**src/rtl/async_rd_ctrl_fwft.sv**
```systemverilog
// async_rd_ctrl_fwft: read-domain controller for the dual-clock FIFO.
// Holds the binary/gray read pointer, derives empty/count from the
// synchronised write pointer and drives a registered-output RAM.
// Optional feature macro: ASYNC_RD_CTRL_FWFT_EN selects a first-word-fall-through
// output stage (two-entry buffer plus one in-flight RAM read).
module async_rd_ctrl_fwft #(
    parameter int DEPTH             = 4,
    parameter int DWIDTH            = 32,
    parameter int PROG_EMPTY_THRESH = 1
) (
    input  logic                       rd_clk,
    input  logic                       rst,
    input  logic                       rd_en,
    input  logic [$clog2(DEPTH):0]     wr_ptr_rsync,
    input  logic [DWIDTH-1:0]          mem_rd_data,
    output logic                       mem_rd_en,
    output logic [$clog2(DEPTH)-1:0]   rd_addr,
    output logic [$clog2(DEPTH):0]     rd_ptr,
    output logic [DWIDTH-1:0]          rd_data,
    output logic                       rd_valid,
    output logic                       rd_empty,
    output logic                       rd_prog_empty,
    output logic [$clog2(DEPTH):0]     rd_count,
    output logic                       underflow
);

    localparam int AW = $clog2(DEPTH);
    localparam logic [AW:0] PE_THRESH = (AW+1)'(PROG_EMPTY_THRESH);

    logic [AW:0] rd_bin;
    logic [AW:0] rd_bin_next;
    logic [AW:0] wr_bin;
    logic [AW:0] ram_count;
    logic        ram_empty;
    logic        issue;

    // Gray-to-binary conversion of the synchronised write pointer.
    always_comb begin
        wr_bin = '0;
        for (int unsigned i = 0; i <= AW; i++) begin
            wr_bin[i] = ^(wr_ptr_rsync >> i);
        end
    end

    // RAM occupancy as seen from the read side; wraps modulo 2^(AW+1).
    always_comb begin
        ram_empty   = (rd_bin == wr_bin);
        ram_count   = wr_bin - rd_bin;
        rd_bin_next = rd_bin + (AW+1)'(issue);
    end

    // Read pointer register: binary counter and its gray copy move together.
    always_ff @(posedge rd_clk) begin
        if (rst) begin
            rd_bin <= '0;
            rd_ptr <= '0;
        end else begin
            rd_bin <= rd_bin_next;
            rd_ptr <= rd_bin_next ^ (rd_bin_next >> 1);
        end
    end

    assign rd_addr   = rd_bin[AW-1:0];
    assign mem_rd_en = issue;

`ifdef ASYNC_RD_CTRL_FWFT_EN

    logic [1:0]        occ;
    logic [1:0]        occ_next;
    logic              inflight;
    logic              pop;
    logic [1:0]        held_after;
    logic [DWIDTH-1:0] buf0;
    logic [DWIDTH-1:0] buf1;
    logic [DWIDTH-1:0] buf0_next;
    logic [DWIDTH-1:0] buf1_next;

    // Prefetch decision: keep buffer plus in-flight read at no more than two words.
    always_comb begin
        pop        = rd_en & rd_valid;
        held_after = occ + 2'(inflight) - 2'(pop);
        issue      = ~ram_empty & (held_after < 2'd2);
    end

    // Buffer update: pop shifts the head out, then returning RAM data fills
    // the first free slot (slot index is the occupancy left after the pop).
    always_comb begin
        buf0_next = buf0;
        buf1_next = buf1;
        occ_next  = occ;
        if (pop) begin
            buf0_next = buf1;
            occ_next  = occ - 2'd1;
        end
        if (inflight) begin
            if (occ_next == 2'd0) begin
                buf0_next = mem_rd_data;
            end else begin
                buf1_next = mem_rd_data;
            end
            occ_next = occ_next + 2'd1;
        end
    end

    // Output stage registers, in-flight flag and underflow pulse.
    always_ff @(posedge rd_clk) begin
        if (rst) begin
            occ       <= '0;
            inflight  <= 1'b0;
            buf0      <= '0;
            buf1      <= '0;
            underflow <= 1'b0;
        end else begin
            occ       <= occ_next;
            inflight  <= issue;
            buf0      <= buf0_next;
            buf1      <= buf1_next;
            underflow <= rd_en & ~rd_valid;
        end
    end

    // Visible outputs: head of buffer and total words owned by the read side.
    always_comb begin
        rd_data  = buf0;
        rd_valid = (occ != 2'd0);
        rd_empty = ~rd_valid;
        rd_count = ram_count + (AW+1)'(inflight) + (AW+1)'(occ);
    end

    // Buffer occupancy plus the outstanding read never exceeds two entries.
    a_hold_bound: assert property (@(posedge rd_clk) disable iff (rst)
        ((3'(occ) + 3'(inflight)) <= 3'd2));

`else

    // Plain read request: issue straight from rd_en when the RAM has data.
    always_comb begin
        issue = rd_en & ~ram_empty;
    end

    // Data-valid tracks the RAM read latency; underflow flags a refused pop.
    always_ff @(posedge rd_clk) begin
        if (rst) begin
            rd_valid  <= 1'b0;
            underflow <= 1'b0;
        end else begin
            rd_valid  <= issue;
            underflow <= rd_en & rd_empty;
        end
    end

    // Outputs pass straight through from the RAM and the pointer compare.
    always_comb begin
        rd_data  = mem_rd_data;
        rd_empty = ram_empty;
        rd_count = ram_count;
    end

`endif

    // Programmable-empty threshold on the reported fill count.
    always_comb begin
        rd_prog_empty = (rd_count <= PE_THRESH);
    end

endmodule

```
**config.mk**
```make
export PLATFORM = ihp-sg13g2
export DESIGN_NAME = async_rd_ctrl_fwft
export DESIGN_NICKNAME = d
export VERILOG_FILES = /design/src/rtl/async_rd_ctrl_fwft.sv
export SDC_FILE = /design/constraint.sdc
export NUM_CORES = 1
export LEC_CHECK = 0
export BUFFER_PORTS_ARGS = -buffer_cell sg13g2_buf_2
export CORE_AREA = 20 20 83 86
export CTS_BUF_LIST = sg13g2_buf_16
export CTS_CLUSTER_DIAMETER = 80
export CTS_CLUSTER_SIZE = 5
export DETAILED_ROUTE_END_ITERATION = 7
export DIE_AREA = 0 0 103 106
export PLACE_DENSITY = 0.71
export SETUP_SLACK_MARGIN = 0.02
export SYNTH_ARGS = -nofsm -noshare
export SYNTH_HDL_FRONTEND = slang
export SYNTH_SLANG_ARGS = --single-unit
export TNS_END_PERCENT = 1
```
**constraint.sdc**
```tcl
create_clock -name rd_clk -period 1.5 [get_ports rd_clk]
set_clock_uncertainty 0.1 [all_clocks]
set_input_delay 0.075 -clock rd_clk [delete_from_list [all_inputs] [get_ports rd_clk]]
set_output_delay 0.075 -clock rd_clk [all_outputs]
set_load 0.01 [all_outputs]
```
==> results of run 1 <==
[final timing paths]
check / end / slack (ns) / depth (start not counted)
worst max-delay path: mem_rd_en / 0.14 / 6
worst min register to register: rd_bin[0] / 0.36 / 3
worst max register to register: rd_ptr[2] / 0.18 / 6
worst min-delay path: rd_bin[0] / 0.01 / 2
[worst reg2reg max path: stages, from the launching register on]
cell and delay (ns):
dfrbpq_1 0.23, xor2_1 0.15, and4_1 0.14, nor4_2 0.19, buf_1 0.11, nand4_1 0.13, mux2_1 0.16
[registers in the layout (all words and copies together), names as in the netlist]
name and cells:
rd_ptr 3, rd_bin 2, rd_valid 1, underflow 1
[Yosys cell counts (all sizes together)]
master  count
xnor2       4
or4         1
o21ai       1
and4        2
nor4        4
dfrbpq      7
a21oi       4
nand4       2
and2        4
tiehi       1
nor3        4
inv         6
a221oi      1
nand2       6
nor2        7
buf        36
a21o        2
nand3       5
mux2        2
nand2b      1
xor2        1
nor2b       3
[area by class of cell]
class | instances | area share (%)
flip-flops and latches | 7 | 25.3
multi-input cells | 54 | 41.6
clock buffers | 3 | 10.0
clock inverters | 1 | 0.402
repair buffers | 26 | 16.5
inverters | 6 | 2.41
tie cells | 7 | 3.75
[kinds of logic after synthesis]
group,share of synthesized area (%)
other,0.579
XOR/XNOR,5.79
buffers and inverters,27.1
multiplexers,2.89
flip-flops,27.4
AO/OA/AOI/OAI,6.80
AND/OR/NAND/NOR,29.5
[report_power, final]
group          internal (mW)  switching, mW  total (mW)
Clock                  0.292         0.0722       0.365
Sequential             0.269        0.00574       0.274
Combinational         0.0516         0.0616       0.113
[stage by stage]
stage          util, %  instances  hold slack (ns)  cell area, um^2
2_1_floorplan        -        110           0.0934             1300
3_3_place_gp      31.6         97           0.0500             1190
3_5_place_dp      31.6         97           0.0500             1190
4_1_cts           35.3        101           0.0104             1330
5_1_grt           35.9        104           0.0146             1360
6_report          35.9        104           0.0129             1360
[routing by layer]
metal	up-vias	track usage, %	part of all wire (%)
Metal1	310	-	-
Metal2	255	8.55	58
Metal3	34	3.59	35
Metal4	0	0.966	6.8
Metal5	-	0	0
[repair_timing]
action / in CTS / in global routing
hold endpoints to repair: 0 / 0
setup buffers: 0 / 3
setup endpoints to repair: 0 / 3
==> metrics, run 1 <==
status=completed; dpl hpwl=1890 um; YS warnings=1; overall power=0.752 mW; final hold vios=0; first-pass GRT wire length=3640 um; fmax=733 MHz; LEAKAGE=156 nW; WL Metal4=157 um; CORE AREA=0.00377 mm^2; # IOs=83; dominant cell type by area after synthesis=dfrbpq_1; Remaining DRCs=0; hold path startpoint=rst; Hold Buf Count CTS=0; Worst R2R Start=rd_bin[0]; cts repair resizes=0; initial antenna violation count=0; Mapped Area=0.00125 mm^2; max-cap check violation count=0; vias in the first global route=572; CTS Buffer Depth=2; die area=0.0109 mm^2; CTS buffer count=3; crit path from=rd_bin[0]; sequential area share after synthesis=27.4%; path type of the worst min-delay path=input port to flip-flop; CP Capture Type=primary output; Clock Sinks=7; fin crit period=1.36 ns; register area=343 um^2; Tap Count=0; initial DRC count=30; Overflow after GRT=0; Nets=143; n_diodes=0; Critical Path RT=1.32 ns; Skew-Pair Late Insertion Delay=0.12 ns; filler instances=265; leading cell type in the layout, fill and taps excluded=buf_2; slowest CP cell=dfrbpq_1; share of layout cells above drive strength 1=23.1%; worst-path maximum fanout=7; Netlist cell types=26; max-fanout violation count=0; unrepaired setup endpoints after global routing=false; drt wl/cell=22.3 um; Final WS setup=0.136 ns; Slew headroom=93.2%; crit path kind=flip-flop to primary output; first-pass iteration count of the detailed router=4; Worst Path Buf+Inv=2; CTS clock-pin slew for the worst setup and hold paths=0.02 ns; Top Family by Delay on Critical Path=simple AND/OR/NAND/NOR gates; Die Span Y=106 um; I/O Buffers=18; final setup vio count=0; Initial Utilization=33.2%; row count=16; Synth top area share=27.4%; routed length on Metal2=1350 um; gr usage total=3.04%; H-tree Lvls=1; pre-CTS WS=0.128 ns; WP data arrival=1.19 ns; gpl congestion=0.486; flops & latches, synth=7; Syn Inst Count=104; most used cell, CP=buf_2; Max VDD drop=3.73 mV; Post-Route WL=2320 um; Worst setup SP type=flip-flop; Vias/cell=5.76; setup TNS=0 ns; Tcrit/Tclk final=90.9%; die width=103 um; Mean Syn Cell Area=12.1 um^2; critical-path cell list=xor2_1 -> and4_1 -> nor4_2 -> buf_2 -> and2_2 -> buf_2; Area Overhead vs Synth=8.10%; vias post-DR=599; WL Metal3=816 um; Root Buffer=buf_16; Detail Route Antenna Nets=0; Synth area leaders=dfrbpq_1 27%, buf_1 20%, xnor2_1 4.6%; multi-input logic area=564 um^2; Least-Margin Pin Slew=0.171 ns; critical path's largest stage delay=0.23 ns; CTS tree=done; Slew Limit Fails=0; largest net degree at the start of global routing=9; Power Density=555 mW/mm^2
No activity file was read; power rests on OpenSTA's default activity.
==> run 2: changes to the inputs <==
CELL_PAD_IN_SITES_DETAIL_PLACEMENT = 0   (was default)
CELL_PAD_IN_SITES_GLOBAL_PLACEMENT = 1   (was default)
CORE_AREA = default   (was 20 20 83 86)
CORE_MARGIN = 20   (was default)
CORE_UTILIZATION = 24   (was default)
DIE_AREA = default   (was 0 0 103 106)
PLACE_DENSITY = 0.8   (was 0.71)
SKIP_CTS_REPAIR_TIMING = 1   (was default)
TNS_END_PERCENT = default   (was 1)
==> run 2 against run 1 <==
  * Fmax up 1.0%
  * Die area up 15%
  * First-iteration DRC count down 43%
  * Power down 0.34%
  * Cell count down 0.96%
  * Setup slack better by 0.014 ns
  * Sequential power about the same
  * Global-route usage down 0.41 points
  * Final area down 0.54%
  * Critical path type unchanged
  * Largest power group unchanged
==> metrics, run 2 (same netlist as run 1, synthesis figures left out) <==
status=completed; n_diodes=0 (unchanged); CTS buffer count=3 (unchanged); Post-Route WL=2330 um (+0.65%); Tcrit/Tclk final=90.0% (-0.94 points); unrepaired setup endpoints after global routing=false; I/O Buffers=18 (unchanged); placed insts=97 (unchanged); Critical Path RT=1.32 ns (about the same); max-cap check violation count=0 (unchanged); overall power=0.750 mW (-0.34%); gpl congestion=0.476 (-1.9%); most frequent cells in the layout=19 x buf_2, 7 x inv_1, 7 x nor2_1, 7 x dfrbpq_1, 7 x tiehi; Power Density=556 mW/mm^2 (+0.20%); Reg with most FFs=rd_ptr; most used cell, CP=buf_2; H-tree Lvls=1 (unchanged); Final WS setup=0.150 ns (+0.0140 ns); Clock Sinks=7 (unchanged); WP data arrival=1.17 ns (-0.02 ns); Max VDD drop=1.46 mV (-61%); Top Family by Delay on Critical Path=simple AND/OR/NAND/NOR gates; initial DRC count=17 (-43%); critical-path cell list=xor2_1 -> and4_1 -> nor4_2 -> buf_2 -> and2_2 -> buf_2; worst-path maximum fanout=7 (unchanged); Nets=142 (-0.70%); fmax=741 MHz (+1.0%); CTS tree=done; slowest CP cell=dfrbpq_1; LEAKAGE=229 nW (+47%); Least-Margin Pin Slew=0.175 ns (+0.00405 ns); dpl hpwl=1950 um (+2.7%); row count=18 (+2); Overflow after GRT=0 (unchanged); vias in the first global route=551 (-3.7%); CTS Buffer Depth=2 (unchanged); Detail Route Antenna Nets=0 (unchanged); Skew-Pair Late Insertion Delay=0.12 ns (about the same); gr usage total=2.64% (-0.41 points); Vias/cell=5.80 (+0.63%); Placed Area=0.00119 mm^2 (-0.15%); initial antenna violation count=0 (unchanged); setup TNS=0 ns (unchanged); Tap Count=0 (unchanged); leading cell type in the layout, fill and taps excluded=buf_2; first-pass iteration count of the detailed router=4 (unchanged); Hold Slack=0.0118 ns (-0.00117 ns); final hold vios=0 (unchanged); CTS clock-pin slew for the worst setup and hold paths=0.02 ns (about the same); path type of the worst min-delay path=input port to flip-flop; Slew Limit Fails=0 (unchanged); Slew headroom=93.0% (-0.16 points); max reg flops=3 (unchanged); Worst setup SP type=flip-flop; Worst Path Buf+Inv=2 (unchanged); die width=112 um (+9.0%); vias post-DR=597 (-0.33%); crit path kind=flip-flop to primary output; cell area after layout=0.00135 mm^2 (-0.54%); Regs by FF count=rd_ptr x3, rd_bin x2; Area Overhead vs Synth=7.53%; # IOs=83 (unchanged); first-pass GRT wire length=3630 um (-0.22%); share of layout cells above drive strength 1=23.3% (+0.22 points); fin crit period=1.35 ns (-0.0140 ns); max-fanout violation count=0 (unchanged); Remaining DRCs=0 (unchanged); Root Buffer=buf_16; die area=0.0126 mm^2 (+15%); Initial Utilization=25.6% (-7.6 points); Finished Layout Cells=103 (-0.96%); final setup vio count=0 (unchanged); CP Capture Type=primary output; pre-CTS WS=0.0842 ns (-0.0441 ns); CORE AREA=0.00490 mm^2 (+30%); drt wl/cell=22.7 um (+1.6%); critical path's largest stage delay=0.22 ns (about the same); Die Span Y=112 um (+5.9%); largest net degree at the start of global routing=9 (unchanged); final core area utilization=27.5% (-8.4 points)
[run 2: changes by cell type in the layout (fill, tap and decap cells not counted), sizes merged]
cell and change:
buf -1
[run 2: worst reg2reg max path: stages (launching register included)]
cell and delay (ns):
dfrbpq_1 0.22, xor2_1 0.15, and4_1 0.14, nor4_2 0.18, buf_2 0.15, and2_2 0.12
and2_1 0.08
[run 2: final timing paths]
| check | slack [ns] | from | cells after the start | to |
|---|---|---|---|---|
| hold / removal | 0.01 | rst | 2 | rd_bin[0] |
| setup / recovery | 0.15 | rd_bin[0] | 6 | mem_rd_en |
| setup reg to reg | 0.23 | rd_bin[0] | 6 | rd_valid |
| hold reg to reg | 0.36 | rd_bin[0] | 3 | rd_bin[0] |
[run 2: power breakdown]
group / internal [mW] / switching (mW)
clock network: 0.292 / 0.0722
logic: 0.0510 / 0.0597
registers: 0.269 / 0.00556
[run 2: metal layers]
metal / global-route usage (%) / up-vias / part of all wire, % / routed length (um)
Metal3: 3.46 / 24 / 37 / 864
Metal5: 0 / - / 0 / 0
Metal1: - / 307 / - / -
Metal2: 7.27 / 266 / 60 / 1390
Metal4: 0.389 / 0 / 3.4 / 79
[run 2: layout make-up]
class,instances,area (um^2)
clock buffer,3,136
clock inverter,1,5.44
fill,337,3550
inverter,6,32.7
multi-input combinational,54,564
sequential,7,343
tie,7,50.8
timing repair buffer,25,216
==> run 3: changes to the inputs <==
CORE_UTILIZATION = 22   (was 24)
PLACE_DENSITY = 0.77   (was 0.8)
clock period = 1.1 ns   (was 1.5 ns; I/O delays follow)
==> run 3 against run 2 <==
  * The run now ends with negative hold slack, negative setup slack unresolved
  * Register-to-register slack got worse by 0.40 ns
  * Sequential power rose by 36%
  * Utilization fell by 0.46 points
  * First-iteration DRC count rose to 3.1 times the previous value
  * Final area rose by 7.9%
  * Combinational power rose by 60%
  * Via count rose by 12%
  * Die area rose by 5.8%
  * Clock power rose by 37%
  * Power rose by 40%
  * Critical path type is now flip-flop to flip-flop
  * Largest power group unchanged
==> metrics, run 3 (same netlist as run 1, synthesis figures left out) <==
fmax=787 MHz; Root Buffer=buf_16; status=finished with violations; Top Family by Delay on Critical Path=simple AND/OR/NAND/NOR gates; Reg with most FFs=rd_ptr; gr usage total=2.58% (-0.053 points); Detail Route Antenna Nets=0 (unchanged); CTS clock-pin slew for the worst setup and hold paths=0.02 ns (about the same); filler instances=385 (+14%); Max VDD drop=1.37 mV (-6.1%); max-cap check violation count=0 (unchanged); Worst setup SP type=flip-flop; n_diodes=0 (unchanged); Vias/cell=5.90 (+1.8%); Die Span Y=115 um (+2.9%); share of layout cells above drive strength 1=26.5% (+3.2 points); critical path's largest stage delay=0.18 ns (-0.04 ns); Clock Sinks=7 (unchanged); WP data arrival=1.17 ns (about the same); Regs by FF count=rd_ptr x3, rd_bin x2; placed insts=105 (+8.2%); Skew-Pair Late Insertion Delay=0.12 ns (about the same); Overflow after GRT=0 (unchanged); Remaining DRCs=0 (unchanged); path type of the worst min-delay path=input port to flip-flop; first-pass iteration count of the detailed router=4 (unchanged); max reg flops=3 (unchanged); vias in the first global route=621 (+13%); dpl hpwl=2080 um (+6.8%); fin crit period=1.27 ns; largest net degree at the start of global routing=9 (unchanged); Slew Limit Fails=0 (unchanged); Nets=152 (+7.0%); worst-path maximum fanout=6 (-1); LEAKAGE=251 nW (+9.6%); CTS Buffer Depth=2 (unchanged); CTS tree=done; Final WS setup=-0.171 ns (-0.321 ns); drt wl/cell=23.0 um (+1.3%); die width=115 um (+2.9%); I/O Buffers=18 (unchanged); CTS buffer count=3 (unchanged); Initial Utilization=23.3% (-2.3 points); crit path kind=flip-flop to flip-flop; most frequent cells in the layout=21 x buf_2, 13 x buf_1, 7 x nor2_1, 7 x tiehi; Tcrit/Tclk final=116%; Hold Slack=-0.00394 ns (-0.0157 ns); leading cell type in the layout, fill and taps excluded=buf_2; Finished Layout Cells=113 (+9.7%); overall power=1.05 mW (+40%); Critical Path RT=1.00 ns (-0.32 ns); unrepaired setup endpoints after global routing=true; vias post-DR=667 (+12%); # IOs=83 (unchanged); final setup vio count=9 (+9); die area=0.0133 mm^2 (+5.8%); CP Capture Type=flip-flop; slowest CP cell=dfrbpq_2; Placed Area=0.00126 mm^2 (+5.8%); cell area after layout=0.00146 mm^2 (+7.9%); failing checks=negative hold slack, negative setup slack; row count=19 (+1); Post-Route WL=2600 um (+11%); initial DRC count=52 (+35); setup TNS=-1.05 ns (-1.05 ns); H-tree Lvls=1 (unchanged); final hold vios=1 (+1); gpl congestion=0.521 (+9.4%); Power Density=722 mW/mm^2 (+30%); Area Overhead vs Synth=16.1%; Least-Margin Pin Slew=0.209 ns (+0.0340 ns); Slew headroom=91.7% (-1.4 points); initial antenna violation count=0 (unchanged); Tap Count=0 (unchanged); Worst Path Buf+Inv=2 (unchanged); CORE AREA=0.00538 mm^2 (+9.8%); max-fanout violation count=0 (unchanged); critical-path cell list=xor2_1 -> and4_1 -> nor4_2 -> buf_2 -> buf_1 -> a21o_1 -> a21oi_1; first-pass GRT wire length=3850 um (+6.2%)
[run 3: report_power, final]
group	switching (mW)	total [mW]	internal (mW)
combinational	0.0935	0.178	0.0846
sequential	0.00499	0.372	0.367
clock	0.101	0.500	0.399
total	0.199	1.05	0.850
[run 3: final timing paths]
path | from | to | slack [ns] | depth (start not counted)
worst max register to register | rd_bin[0] | rd_bin[0] | -0.17 | 7
worst max-delay path | rd_bin[0] | rd_bin[0] | -0.17 | 7
worst min-delay path | rst | rd_bin[0] | -0.004 | 2
worst min register to register | rd_ptr[2] | rd_ptr[2] | 0.46 | 3
[run 3: through the flow]
stage / worst slack [ns] / hold WS [ns] / util [%]
2_1_floorplan: -0.147 / 0.0762 / -
3_3_place_gp: -0.0466 / 0.0100 / 23.4
3_5_place_dp: -0.109 / 0.0100 / 23.4
4_1_cts: -0.198 / -0.00542 / 26.0
5_1_grt: -0.223 / 0.00614 / 27.1
6_report: -0.171 / -0.00394 / 27.1
[run 3: metal layers]
metal / share of wire (%) / global-route usage (%) / wire, um / vias to the layer above
Metal1: - / - / - / 327
Metal2: 54 / 7.01 / 1390 / 292
Metal3: 40 / 3.39 / 1030 / 48
Metal4: 6.9 / 0.493 / 178 / 0
Metal5: 0 / 0 / 0 / -
[run 3: final cells by class]
cell class / count / area, um^2 / area share [%]
flip-flops and latches: 7 / 345 / 23.7
inverters: 6 / 38.1 / 2.62
tie cells: 7 / 50.8 / 3.49
repair buffers: 35 / 308 / 21.2
clock inverters: 1 / 5.44 / 0.374
clock buffers: 3 / 136 / 9.35
multi-input cells: 54 / 572 / 39.3
[run 3: worst register-to-register path: cells and delay by family (launching register included)]
family / cells / stage delay, ns
AOI/OAI and AO/OA: 2 / 0.17
buffers and inverters: 2 / 0.24
and+or+nand+nor: 2 / 0.31
DFF: 1 / 0.18
xor gates and xnor gates: 1 / 0.14
